--- config.mk ---
export PLATFORM = asap7
export DESIGN_NAME = control_unit
export DESIGN_NICKNAME = d
export VERILOG_FILES = /design/src/rtl/control_unit.sv
export SDC_FILE = /design/constraint.sdc
export NUM_CORES = 1
export LEC_CHECK = 0
export BUFFER_PORTS_ARGS = -buffer_cell BUFx2_ASAP7_75t_R
export CAP_MARGIN = 10
export CORE_AREA = 1 1 7 7.2
export CORNER = WC
export CTS_CLUSTER_SIZE = 12
export DETAILED_ROUTE_END_ITERATION = 12
export DIE_AREA = 0 0 8 8.2
export GPL_TIMING_DRIVEN = 0
export MAX_ROUTING_LAYER = M5
export PLACE_DENSITY = 0.74
export SYNTH_ARGS = -nofsm -noshare
export SYNTH_HDL_FRONTEND = slang
export SYNTH_SLANG_ARGS = --single-unit
--- constraint.sdc ---
# times in ps, capacitances in fF
create_clock -name clk -period 380 [get_ports clk]
set_input_delay 76 -clock clk [delete_from_list [all_inputs] [get_ports clk]]
set_output_delay 76 -clock clk [all_outputs]
set_load 10 [all_outputs]
--- src/rtl/control_unit.sv ---
// Start/halt sequencer and instruction decoder for the microc datapath.
// Optional feature macro: CONTROL_UNIT_SINGLE_STEP_EN adds a `step` input that gates execution.
module control_unit #(
    parameter int CNT_W = 16
) (
    input  logic             clk,
    input  logic             reset,
    input  logic             start,
`ifdef CONTROL_UNIT_SINGLE_STEP_EN
    input  logic             step,
`endif
    input  logic [5:0]       opcode,
    input  logic             z,
    output logic             s_inc,
    output logic             s_inm,
    output logic             we3,
    output logic [2:0]       op,
    output logic             pc_we,
    output logic             halted,
    output logic             busy,
    output logic [CNT_W-1:0] instr_count
);

    typedef enum logic [1:0] {
        ST_IDLE = 2'd0,
        ST_EXEC = 2'd1,
        ST_HALT = 2'd2
    } state_t;

    typedef struct packed {
        logic       s_inc;
        logic       s_inm;
        logic       we3;
        logic [2:0] op;
        logic       pc_we;
    } ctrl_t;

    localparam logic [5:0] OPC_LI   = 6'b100000;
    localparam logic [5:0] OPC_J    = 6'b110000;
    localparam logic [5:0] OPC_JZ   = 6'b110001;
    localparam logic [5:0] OPC_JNZ  = 6'b110010;
    localparam logic [5:0] OPC_HALT = 6'b111111;

    // Word driven whenever the core must not advance or write anything.
    localparam ctrl_t SAFE_WORD = '{s_inc: 1'b1, s_inm: 1'b0, we3: 1'b0, op: 3'b000, pc_we: 1'b0};

    state_t           state_reg, state_next;
    logic             zf_reg, zf_next;
    logic [CNT_W-1:0] cnt_reg, cnt_next;
    logic             exec_en;
    ctrl_t            dec_word;
    ctrl_t            ctrl_word;
    logic             dec_is_alu;
    logic             dec_is_halt;

`ifdef CONTROL_UNIT_SINGLE_STEP_EN
    assign exec_en = (state_reg == ST_EXEC) && step;
`else
    assign exec_en = (state_reg == ST_EXEC);
`endif

    // State register
    always_ff @(posedge clk or negedge reset) begin
        if (!reset) begin
            state_reg <= ST_IDLE;
            zf_reg    <= 1'b0;
            cnt_reg   <= '0;
        end else begin
            state_reg <= state_next;
            zf_reg    <= zf_next;
            cnt_reg   <= cnt_next;
        end
    end

    // Instruction decode, independent of state
    always_comb begin
        dec_word    = SAFE_WORD;
        dec_is_alu  = 1'b0;
        dec_is_halt = 1'b0;
        if (!opcode[5]) begin
            dec_is_alu     = 1'b1;
            dec_word.op    = opcode[4:2];
            dec_word.s_inm = 1'b0;
            dec_word.we3   = 1'b1;
            dec_word.s_inc = 1'b1;
            dec_word.pc_we = 1'b1;
        end else begin
            case (opcode)
                OPC_LI: begin
                    dec_word.op    = 3'b000;
                    dec_word.s_inm = 1'b1;
                    dec_word.we3   = 1'b1;
                    dec_word.s_inc = 1'b1;
                    dec_word.pc_we = 1'b1;
                end
                OPC_J: begin
                    dec_word.s_inc = 1'b0;
                    dec_word.pc_we = 1'b1;
                end
                OPC_JZ: begin
                    dec_word.s_inc = ~zf_reg;
                    dec_word.pc_we = 1'b1;
                end
                OPC_JNZ: begin
                    dec_word.s_inc = zf_reg;
                    dec_word.pc_we = 1'b1;
                end
                OPC_HALT: begin
                    dec_is_halt = 1'b1;
                end
                default: begin
                    dec_word.s_inc = 1'b1;
                    dec_word.pc_we = 1'b1;
                end
            endcase
        end
    end

    // Next-state logic
    always_comb begin
        state_next = state_reg;
        case (state_reg)
            ST_IDLE: if (start) state_next = ST_EXEC;
            ST_EXEC: if (exec_en && dec_is_halt) state_next = ST_HALT;
            ST_HALT: state_next = ST_HALT;
            default: state_next = ST_IDLE;
        endcase
    end

    // The flag follows only ALU results so JZ/JNZ test the latest ALU op.
    always_comb begin
        zf_next  = zf_reg;
        cnt_next = cnt_reg;
        if (exec_en) begin
            if (dec_is_alu)
                zf_next = z;
            if (cnt_reg != {CNT_W{1'b1}})
                cnt_next = cnt_reg + 1'b1;
        end
    end

    // Output logic; reset forces IDLE asynchronously, so the safe word appears at once.
    always_comb begin
        ctrl_word = SAFE_WORD;
        if (exec_en)
            ctrl_word = dec_word;
    end

    assign s_inc       = ctrl_word.s_inc;
    assign s_inm       = ctrl_word.s_inm;
    assign we3         = ctrl_word.we3;
    assign op          = ctrl_word.op;
    assign pc_we       = ctrl_word.pc_we;
    assign halted      = (state_reg == ST_HALT);
    assign busy        = (state_reg == ST_EXEC);
    assign instr_count = cnt_reg;

endmodule
Yosys cells after proc, flatten, opt, wreduce, memory -nomap -nowiden
Cells that the tools add are included.
{ "op_classes": {"bitwise_logic": 2, "reduce_logical": 5, "n_addsub": 1, "n_eq_ne": 10, "mux": 10} }
{ "op_table": {"columns": ["operator", "count"], "rows": [
  ["$eq A6 B6 Y1 const B", 5],
  ["$add A16 B1 Y16 const B", 1],
  ["$ne A16 B16 Y1 const B", 1],
  ["$mux W7", 2],
  ["$pmux W2 S3", 1],
  ["$reduce_and A2 Y1", 3],
  ["$mux W5", 1],
  ["$mux W2", 2],
  ["$mux W1", 3],
  ["$pmux W1 S3", 1],
  ["$eq A2 B1 Y1 const B", 1],
  ["$eq A2 B2 Y1 const B", 1],
  ["$logic_not A2 Y1", 1],
  ["$ne A2 B1 Y1 const B", 1],
  ["$ne A2 B2 Y1 const B", 1],
  ["$not A1 Y1", 2],
  ["$logic_and A1 B1 Y1", 1]
]} }
{ "word_totals": {"regBits": 19, "wordCells": 31, "output_inout_bits": 25} }

Longest topological paths before layout
Gate-level depths: netlist (run 1).
{ "logic_depth": {"ltp_word": 6, "mapped_depth": 5, "depth_no_buf": 5} }

Worst setup path after synthesis (run 1)
Ideal clock, no wire load.
{ "synth_timing": {"path_kind": "register to register", "startpoint": "register state_reg[0]", "endpoint": "register cnt_reg[1] (netlist: instr_count[1])", "t_required_ps": 339.8, "period_less_slack_ps": 426.0, "arrival_ps": 385.9, "stages_incl_launch_ff": 6, "setup_time_ps": 40.2, "path_slack_ps": -46.0, "path_cell_list": "DFFASRHQNx1 > INVx1 > NAND2x1 > INVx1 > AND3x2 > XNOR2x1"} }
{ "synth_between": {"elab_chain_len": 2} }
{ "synth_lines": {"columns": ["item", "line_no", "text"], "rows": [
  ["start: declaration", "47", "state_t state_reg, state_next;"],
  ["start signal: assignment", "69", "state_reg <= state_next;"],
  ["$eq A2 B1 Y1", null, null],
  ["net busy", "20", "output logic busy,"],
  ["$reduce_and A2 Y1 (no source line)", null, null],
  ["end signal: assignment", "71", "cnt_reg <= cnt_next;"],
  ["end: declaration", "49", "logic [CNT_W-1:0] cnt_reg, cnt_next;"]
]} }
The timed path passes the listed nets, and every way through them passes these cells.
A chain may end at the register's enable or synchronous reset.

Worst setup path in the final report (run 1)
{ "layout_timing": {"startpoint": "register state_reg[1]", "endpoint": "output port we3"} }
{ "layout_between": {"elab_chain_len": 2} }
{ "layout_lines": {"columns": ["item", "line_no", "text"], "rows": [
  ["$eq A2 B1 Y1", "59", "assign exec_en = (state_reg == ST_EXEC);"],
  ["$mux W7", "145", "if (exec_en)"],
  ["end: declaration", "16", "output logic we3,"]
]} }
No other way between the ends.

==> impl_metrics.toml, run 1 <==
[placement]
globalplace.congestion = 0.495
place_hpwl_um = 243
io_buffers = 34

[detailed_routing]
drt-total-wl_um = 378
avgRoutedWirePerCell_um = 1.52
wl_m2_um = 124
viasPerCell = 5.66
post-route-drc-count = 0
drtIter0Drc = 6
wl_m3_um = 206
vias = 1409
drtAntennaViolNets = 0
wl_m4_um = 22
drtPass1Iterations = 2

[logic_synthesis]
synth.area.top_cells = "DFFASRHQNx1 (45%), XNOR2x1 (9.9%), INVx1 (6.6%), AND3x1 (3.3%), AND4x2 (2.9%)"
synth_flop_cell = "DFFASRHQNx1"
yosysMostFrequentCell = "INVx1"
yosys_register_bits = 19
async_flop_share_pct = 100
avgSynthCellArea_um2 = 0.144
syn_inst = 111
yosys_warnings = 1
synth_area_um2 = 16.0
synth_top_area_cell = "DFFASRHQNx1"
ys_top_cells_by_count = "INVx1 (24), DFFASRHQNx1 (19), XNOR2x1 (9), AND3x1 (6)"
synth_seq_area_share_pct = 45.2
synth_cell_types = 27
synth_top_area_share_pct = 45.2

[setup_path]
worstSetupStartpointType = "register"
timing.rr.start = "state_reg[0]$_DFFE_PN0P_"
critPathCaptureType = "output port"
cp-startpoint = "state_reg[1]$_DFFE_PN0P_"
path_buf_inv = 2
slowest_stage = "DFFASRHQNx1"
cp_max_fo = 2
crit_family = "simple AND/OR/NAND/NOR gates"
path_cells = "INVx1 -> OR5x1 -> OR4x1 -> OAI21x1 -> BUFx6f"
r2r-end = "instr_count[10]$_DFFE_PN0P_"
cpPeakStageDelay_ps = 97
required_ps = 304
arrival_ps = 387
crit_type = "register to output port"
r2r_slack_ps = -23
r2r_cells = 7

[clocking]
cts_tree = "built"
clk_latency_ps = 69
cts-root-buf = "BUFx2"
clockBufferDepth = 2
ctsHoldBuffers = 0
cts_buffers = 3
cts.sinks = 19
path_clk_slew_ps = 54
htree_levels = 1

[grt]
grt_max_degree = 20
grt_usage_pct = 9.39
grt_pass1_vias = 1361
grt_pass1_wl_um = 621
grt.overflow.total = 0

[pwr]
total_power_mw = 0.219
power.density_nw_per_um2 = 8560
p_leak_nw = 353
ir_drop_v = 0.00369

[finish]
n_antenna_cell = 0
area_delta_synth_final_pct = 60.5
nFillCells = 180
largest_register_ffs = 16
fin_util_pct = 72.6
final_nets = 216
drive_gt1_share_pct = 52.2

[job]
drv_cap = 0

[status]
status = "finished with violations"
violations = "negative setup slack"

[timing]
final_hold_viol_count = 0
setup_ws_ps = -83.1
setup_viol = 18
maxSlewHeadroom_pct = 58.4
fmax_ghz = 2.16
tightestPinTransition_ps = 133
finalClockSkew_ps = 6.83
post-route-min-period_ps = 463
slew_violations = 0
rsz0062_at_grt = "true"
period_share_pct = 122

[floorplanning]
dieHeight_um = 8.20
start_util_pct = 45.2
die_area_um2 = 65.6
coreArea_um2 = 35.3
rows = 22
die_w_um = 8
ios = 35

[min_path]
hold_class = "input pin to async pin"
## repair_timing
item / 4_1_cts / 5_1_grt
resized for setup: 46 / 10
setup buffers: 32 / 5
setup endpoints to repair: 26 / 32
gates cloned: 1 / 0
pin swaps: 5 / 1
## per-stage QoR
step | TNS [ps] | area [um^2] | std cells | setup slack [ps] | hold slack [ps]
CTS | -433 | 25.1 | 244 | -80.8 | 14.3
global route | -763 | 25.6 | 249 | -97.5 | 14.6
global placement | -506 | 20.6 | 207 | -49.2 | 97.3
finish | -546 | 25.6 | 249 | -83.1 | 14.3
detailed placement | -552 | 20.6 | 207 | -50.5 | 97.7
floorplan | -180 | 16.8 | 129 | -17.6 | 47.8
## layout make-up
class	instances	area (um^2)	share of cell area (%)
multi-input cells	65	7.80	30.5
flip-flops and latches	19	7.20	28.1
repair buffers	72	6.65	26.0
well taps	44	1.28	5.01
inverters	24	1.20	4.67
tie cells	19	0.831	3.25
clock buffers	4	0.423	1.65
plain buffers	2	0.219	0.854
## cell usage in the layout (no fill, tap or decap), types with 3 or more instances in the layout
| master | netlist | layout |
|---|---|---|
| OR3x1 | 5 | 5 |
| NOR2x1 | 5 | 5 |
| XNOR2x1 | 9 | 9 |
| AND4x2 | 4 | 4 |
| DFFASRHQNx1 | 19 | 19 |
| BUFx2 | 1 | 48 |
| AND3x2 | 3 | 4 |
| INVx2 | 0 | 4 |
| BUFx3 | 0 | 17 |
| BUFx12f | 0 | 3 |
| AND3x1 | 6 | 4 |
| AOI21x1 | 4 | 4 |
| OR4x1 | 4 | 4 |
| TIEHIx1 | 1 | 19 |
| AND2x4 | 1 | 4 |
| BUFx6f | 1 | 9 |
| INVx1 | 24 | 18 |
## worst max path at each step
stage          cells after the start                          to
2_1_floorplan                      5  instr_count[1]$_DFFE_PN0P_
3_3_place_gp                       6                         we3
5_1_grt                            5                         we3
6_report                           5                         we3
3_5_place_dp                       6                         we3
4_1_cts                            5                         we3
## power by group
| group | leakage (nW) | total (mW) | internal, mW | switching, mW |
|---|---|---|---|---|
| sequential | 40.7 | 0.0572 | 0.0507 | 0.00638 |
| clock | 7.07 | 0.0298 | 0.0150 | 0.0148 |
| combinational | 306 | 0.132 | 0.0515 | 0.0805 |
## layer usage
layer	GRT usage (%)	part of all wire [%]
M7	-	0
M6	-	0
M5	3.30	6.3
M4	1.54	5.8
M3	16.3	54
M2	13.8	33
## cell families (layout without fill, tap and decap cells)
family	Yosys count	in the layout	share of synthesized area [%]
AND/OR/NAND/NOR	44	44	28.0
XOR/XNOR	11	11	11.9
AO/OA/AOI/OAI	10	10	6.76
flip-flops	19	19	45.2
other	1	19	0.274
buffers and inverters	26	102	7.95
Note: power is estimated with default switching activity, not from simulation.
==> inputs of run 2 (changes only) <==
Settings changed: TNS_END_PERCENT set to 30.
==> run 2 against run 1 <==
  * Clock-buffer cell count is the same
  * Combinational power shrank 9%
  * Non-clock buffer count shrank 5
  * Clock power shrank 25%
  * Worst hold slack gained 0.76 ps
  * Sequential power grew 8.7%
  * Via count shrank 6.2%
  * Routed wire length shrank 0.26%
  * Critical path depth is the same
  * Die area is the same
  * The run still ends with negative setup slack unresolved
  * Sequential share of layout area grew 0.67 points
==> impl_metrics.toml, run 2 (same netlist as run 1, synthesis figures left out) <==
[pwr]
power.density_nw_per_um2 = 8170
p_comb_share_pct = 58.6
total_power_mw = 0.204
p_leak_nw = 339
p_sw_mw = 0.0994
swShare_pct = 48.7
sequentialPowerShare_pct = 30.5
clkPwrFrac_pct = 10.9
power.internal_mw = 0.104
ir_drop_v = 0.00332

[floorplanning]
ios = 35
coreArea_um2 = 35.3
rows = 22
start_util_pct = 45.2
dieHeight_um = 8.20
die_area_um2 = 65.6
die_w_um = 8

[setup_path]
slowest_stage = "DFFASRHQNx1"
cp_max_fo = 2
crit_family = "simple AND/OR/NAND/NOR gates"
cpPeakStageDelay_ps = 98
critPathCaptureType = "output port"
required_ps = 304
crit_type = "register to output port"
path_cells = "INVx1 -> OR5x1 -> OR4x1 -> OAI21x1 -> BUFx6f"
worstSetupStartpointType = "register"
path_buf_inv = 2
arrival_ps = 393

[clocking]
cts-root-buf = "BUFx2"
cts.sinks = 19
cts_buffers = 3
path_clk_slew_ps = 51
cts_tree = "built"
clockBufferDepth = 2
clk_latency_ps = 68
htree_levels = 1

[detailed_routing]
vias = 1322
drtPass1Iterations = 2
wl_m2_um = 117
drt-total-wl_um = 377
drtAntennaViolNets = 0
drtIter0Drc = 25
post-route-drc-count = 0
wl_m3_um = 213
wl_m4_um = 19
topRoutingLayerUsed = "M5"
viasPerCell = 5.42
avgRoutedWirePerCell_um = 1.55

[job]
drv_cap = 0

[finish]
final_cell_area_um2 = 25.0
layout_commonest_cell = "BUFx2"
drive_gt1_share_pct = 51.0
final_cell_mix = "BUFx2 (51), DFFASRHQNx1 (19), TIEHIx1 (19), INVx1 (18), BUFx3 (10)"
n_antenna_cell = 0
final_nets = 211
largest_register_ffs = 16
area_delta_synth_final_pct = 56.8

[timing]
setup_ws_ps = -88.9
tightestPinTransition_ps = 132
final_hold_viol_count = 0
period_share_pct = 123
maxSlewHeadroom_pct = 58.8
slew_violations = 0
fmax_ghz = 2.13
setup_viol = 25
finalClockSkew_ps = 6.52
post-route-min-period_ps = 469
rsz0062_at_grt = "true"

[grt]
grt_max_degree = 20
grt_usage_pct = 8.75
grt_pass1_vias = 1245
grt.overflow.total = 0
grt_pass1_wl_um = 569

[placement]
place_hpwl_um = 251
place_ws_ps = -52.3
globalplace.congestion = 0.495
dpl_cell_area_um2 = 20.6
io_buffers = 34

[status]
status = "finished with violations"
violations = "negative setup slack"

[min_path]
hold_class = "input pin to async pin"
-- run 2: cell types whose count changed in the layout (fill, tap and decap cells not counted), sizes merged --
| cell | change |
|---|---|
| BUF | -5 |
-- run 2: path summary, 6_finish.rpt --
| kind | endpoint | cells after the start | startpoint | slack (ps) |
|---|---|---|---|---|
| worst max-delay path | we3 | 5 | state_reg[1]$_DFFE_PN0P_ | -89 |
| worst min register to register | instr_count[14]$_DFFE_PN0P_ | 1 | instr_count[14]$_DFFE_PN0P_ | 97 |
| worst min-delay path | zf_reg$_DFFE_PN0P_ | 1 | reset | 15 |
| worst max register to register | instr_count[10]$_DFFE_PN0P_ | 8 | state_reg[0]$_DFFE_PN0P_ | -44 |
| min in group clk | state_reg[1]$_DFFE_PN0P_ | 3 | opcode[2] | 67 |
| max in group asynchronous | instr_count[6]$_DFFE_PN0P_ | 1 | reset | 327 |
-- run 2: power groups by stage --
| stage | clock network [mW] | logic (mW) | registers [mW] |
|---|---|---|---|
| after floorplan | 0 | 0.0777 | 0.0666 |
| after global placement | 0 | 0.0944 | 0.0684 |
| after detailed placement | 0 | 0.0952 | 0.0686 |
| after CTS | 0.0229 | 0.101 | 0.0673 |
| after global routing | 0.0237 | 0.123 | 0.0628 |
| final | 0.0223 | 0.120 | 0.0622 |
-- run 2: timing repair --
item                                    4_1_cts  5_1_grt
gates resized for setup                      44       10
setup buffers                                 9       25
endpoints found under the setup margin       25       28
pin swaps                                     5        5
hold buffers                                  0        0
-- run 2: through the flow --
stage	hold slack (ps)	std cells	util (%)	setup TNS (ps)
2_1_floorplan	47.8	129	-	-180
3_3_place_gp	97.3	207	58.3	-504
3_5_place_dp	99.4	207	58.3	-533
4_1_cts	15.5	220	65.4	-923
5_1_grt	15.4	244	70.9	-1144
6_report	15.1	244	70.9	-911
-- run 2: routing by layer --
metal	track usage, %	up-vias
M5	4.43	0
M7	-	-
M1	-	510
M2	11.6	712
M3	15.6	71
M4	1.04	29
M6	-	0
-- run 2: area by class of cell --
| cell class | count | area, um^2 |
|---|---|---|
| inverters | 24 | 1.20 |
| well taps | 44 | 1.28 |
| multi-input cells | 65 | 7.80 |
| flip-flops and latches | 19 | 7.20 |
| fillers | 188 | 10.3 |
| plain buffers | 2 | 0.219 |
| tie cells | 19 | 0.831 |
| repair buffers | 67 | 6.18 |
| clock buffers | 4 | 0.292 |
==> inputs of run 3 (changes only) <==
--- a/constraint.sdc
+++ b/constraint.sdc
@@ -4,2 +4,2 @@
 set_output_delay 76 -clock clk [all_outputs]
-set_load 10 [all_outputs]
+set_load 1 [all_outputs]
==> run 3 against run 2 <==
  * Clock skew increased by 0.083 ps
  * Maximum frequency rose by 6.0%
  * Critical endpoint is now s_inm
  * Non-clock buffer count decreased by 6
  * Sequential share of layout area up 1.8 points
  * First-iteration DRC count shrank 16%
  * The flow still finishes with violations (negative setup slack)
  * Clock-buffer cell count unchanged
  * Power fell by 18%
  * Register-to-register slack about the same
  * Via count down 2.4%
  * Sequential cell count is the same
  * Utilization is 4.1 points lower
  * Largest power group unchanged
  * Highest routed layer unchanged
==> impl_metrics.toml, run 3 (same netlist as run 1, synthesis figures left out) <==
[status]
status = "finished with violations"
violations = "negative setup slack"

[clocking]
cts-root-buf = "BUFx2"
htree_levels = 1
clk_latency_ps = 69
cts_tree = "built"
clockBufferDepth = 2
path_clk_slew_ps = 53
cts.sinks = 19
cts_buffers = 3

[timing]
finalClockSkew_ps = 6.60
rsz0062_at_grt = "true"
setup_viol = 24
period_share_pct = 116
maxSlewHeadroom_pct = 60.2
final_hold_viol_count = 0
tightestPinTransition_ps = 127
setup_ws_ps = -62.5
post-route-min-period_ps = 443
slew_violations = 0
fmax_ghz = 2.26
holdWs_ps = 13.8

[placement]
place_hpwl_um = 242
globalplace.congestion = 0.495
dp_cells = 207
io_buffers = 34

[floorplanning]
coreArea_um2 = 35.3
die_w_um = 8
rows = 22
start_util_pct = 45.2
dieHeight_um = 8.20
die_area_um2 = 65.6
ios = 35

[pwr]
power.internal_mw = 0.107
p_sw_mw = 0.0600
sequentialPowerShare_pct = 38.0
power.density_nw_per_um2 = 7100
p_leak_nw = 285
p_comb_share_pct = 44.3
clkPwrFrac_pct = 17.7
ir_drop_v = 0.00255
swShare_pct = 35.9

[setup_path]
critPathCaptureType = "output port"
required_ps = 304
path_buf_inv = 2
path_cells = "OR5x1 -> OR4x1 -> INVx1 -> BUFx3"
cpPeakStageDelay_ps = 104
worstSetupStartpointType = "register"
slowest_stage = "DFFASRHQNx1"
crit_family = "simple AND/OR/NAND/NOR gates"
crit_type = "register to output port"
arrival_ps = 367
cp_max_fo = 2

[finish]
final_nets = 205
n_antenna_cell = 0
layout_commonest_cell = "BUFx2"
final_cell_mix = "BUFx2 (52), INVx1 (22), DFFASRHQNx1 (19), TIEHIx1 (19), BUFx3 (11)"
area_delta_synth_final_pct = 47.7
largest_register_ffs = 16
drive_gt1_share_pct = 46.9
final_cells = 238
nFillCells = 198

[detailed_routing]
drtIter0Drc = 21
wl_m2_um = 109
wl_m3_um = 188
drtPass1Iterations = 2
drtAntennaViolNets = 0
viasPerCell = 5.42
wl_m4_um = 18
post-route-drc-count = 0
vias = 1290
drt-total-wl_um = 342
avgRoutedWirePerCell_um = 1.44

[grt]
grt_pass1_wl_um = 534
grt_pass1_vias = 1251
grt_usage_pct = 8.27
grt_max_degree = 20
grt.overflow.total = 0

[min_path]
hold_class = "input pin to async pin"

[job]
drv_cap = 0
run 3: final timing paths:
path                       depth (start not counted)  slack [ps]                  startpoint                           to
setup / recovery                                   4         -63    state_reg[0]$_DFFE_PN0P_                        s_inm
hold / removal                                     1          14                       reset   instr_count[2]$_DFFE_PN0P_
setup reg to reg                                   6         -45  instr_count[6]$_DFFE_PN0P_  instr_count[10]$_DFFE_PN0P_
hold reg to reg                                    1          97  instr_count[6]$_DFFE_PN0P_   instr_count[6]$_DFFE_PN0P_
max in group asynchronous                          1         331                       reset   instr_count[1]$_DFFE_PN0P_
min in group clk                                   3          68                   opcode[2]     state_reg[1]$_DFFE_PN0P_
run 3: area by class of cell:
cell class | instances | area, um^2 | area share, %
Buffer | 2 | 0.219 | 0.928
Clock buffer | 4 | 0.423 | 1.79
Inverter | 24 | 1.12 | 4.76
Multi-Input combinational cell | 65 | 7.73 | 32.8
Sequential cell | 19 | 7.20 | 30.6
Tap cell | 44 | 1.28 | 5.45
Tie cell | 19 | 0.831 | 3.53
Timing Repair Buffer | 61 | 4.75 | 20.2
run 3: timing repair:
action	CTS	global route
gates resized for setup	21	7
setup buffers	10	18
endpoints found under the setup margin	24	25
cloned	0	0
hold buffers	0	0
hold endpoints to repair	0	0
pin swaps	5	3
run 3: per-layer routing:
metal | vias to the layer above | track usage, % | share of wire (%)
M5 | 0 | 4.36 | 7.6
M4 | 31 | 1.04 | 5.3
M7 | - | - | 0
M2 | 689 | 11.3 | 32
M3 | 70 | 14.3 | 55
M1 | 500 | - | -
M6 | 0 | - | 0
run 3: worst reg2reg max path, stage by stage (launching register included):
cell and delay [ps]:
DFFASRHQNx1 123, OR5x1 92, OR4x1 73, BUFx6f 38, BUFx6f 29, AND4x2 30
XNOR2x1 17
run 3: per-stage QoR:
| step | worst slack, ps | utilization, % | TNS, ps | instance area, um^2 | power, mW |
|---|---|---|---|---|---|
| 2_1_floorplan | -16.9 | - | -164 | 16.7 | 0.105 |
| 3_3_place_gp | -34.1 | 58.1 | -442 | 20.5 | 0.123 |
| 3_5_place_dp | -33.8 | 58.1 | -450 | 20.5 | 0.123 |
| 4_1_cts | -61.2 | 63.0 | -832 | 22.2 | 0.155 |
| 5_1_grt | -77.0 | 66.8 | -1101 | 23.6 | 0.173 |
| 6_report | -62.5 | 66.8 | -852 | 23.6 | 0.167 |
run 3: power by group through the flow:
| stage | Sequential (mW) | Clock (mW) | Combinational [mW] |
|---|---|---|---|
| 6_report | 0.0635 | 0.0296 | 0.0740 |
| 5_1_grt | 0.0645 | 0.0312 | 0.0772 |
| 4_1_cts | 0.0673 | 0.0298 | 0.0578 |
| 3_5_place_dp | 0.0686 | 0 | 0.0548 |
| 3_3_place_gp | 0.0684 | 0 | 0.0543 |
| 2_1_floorplan | 0.0665 | 0 | 0.0381 |
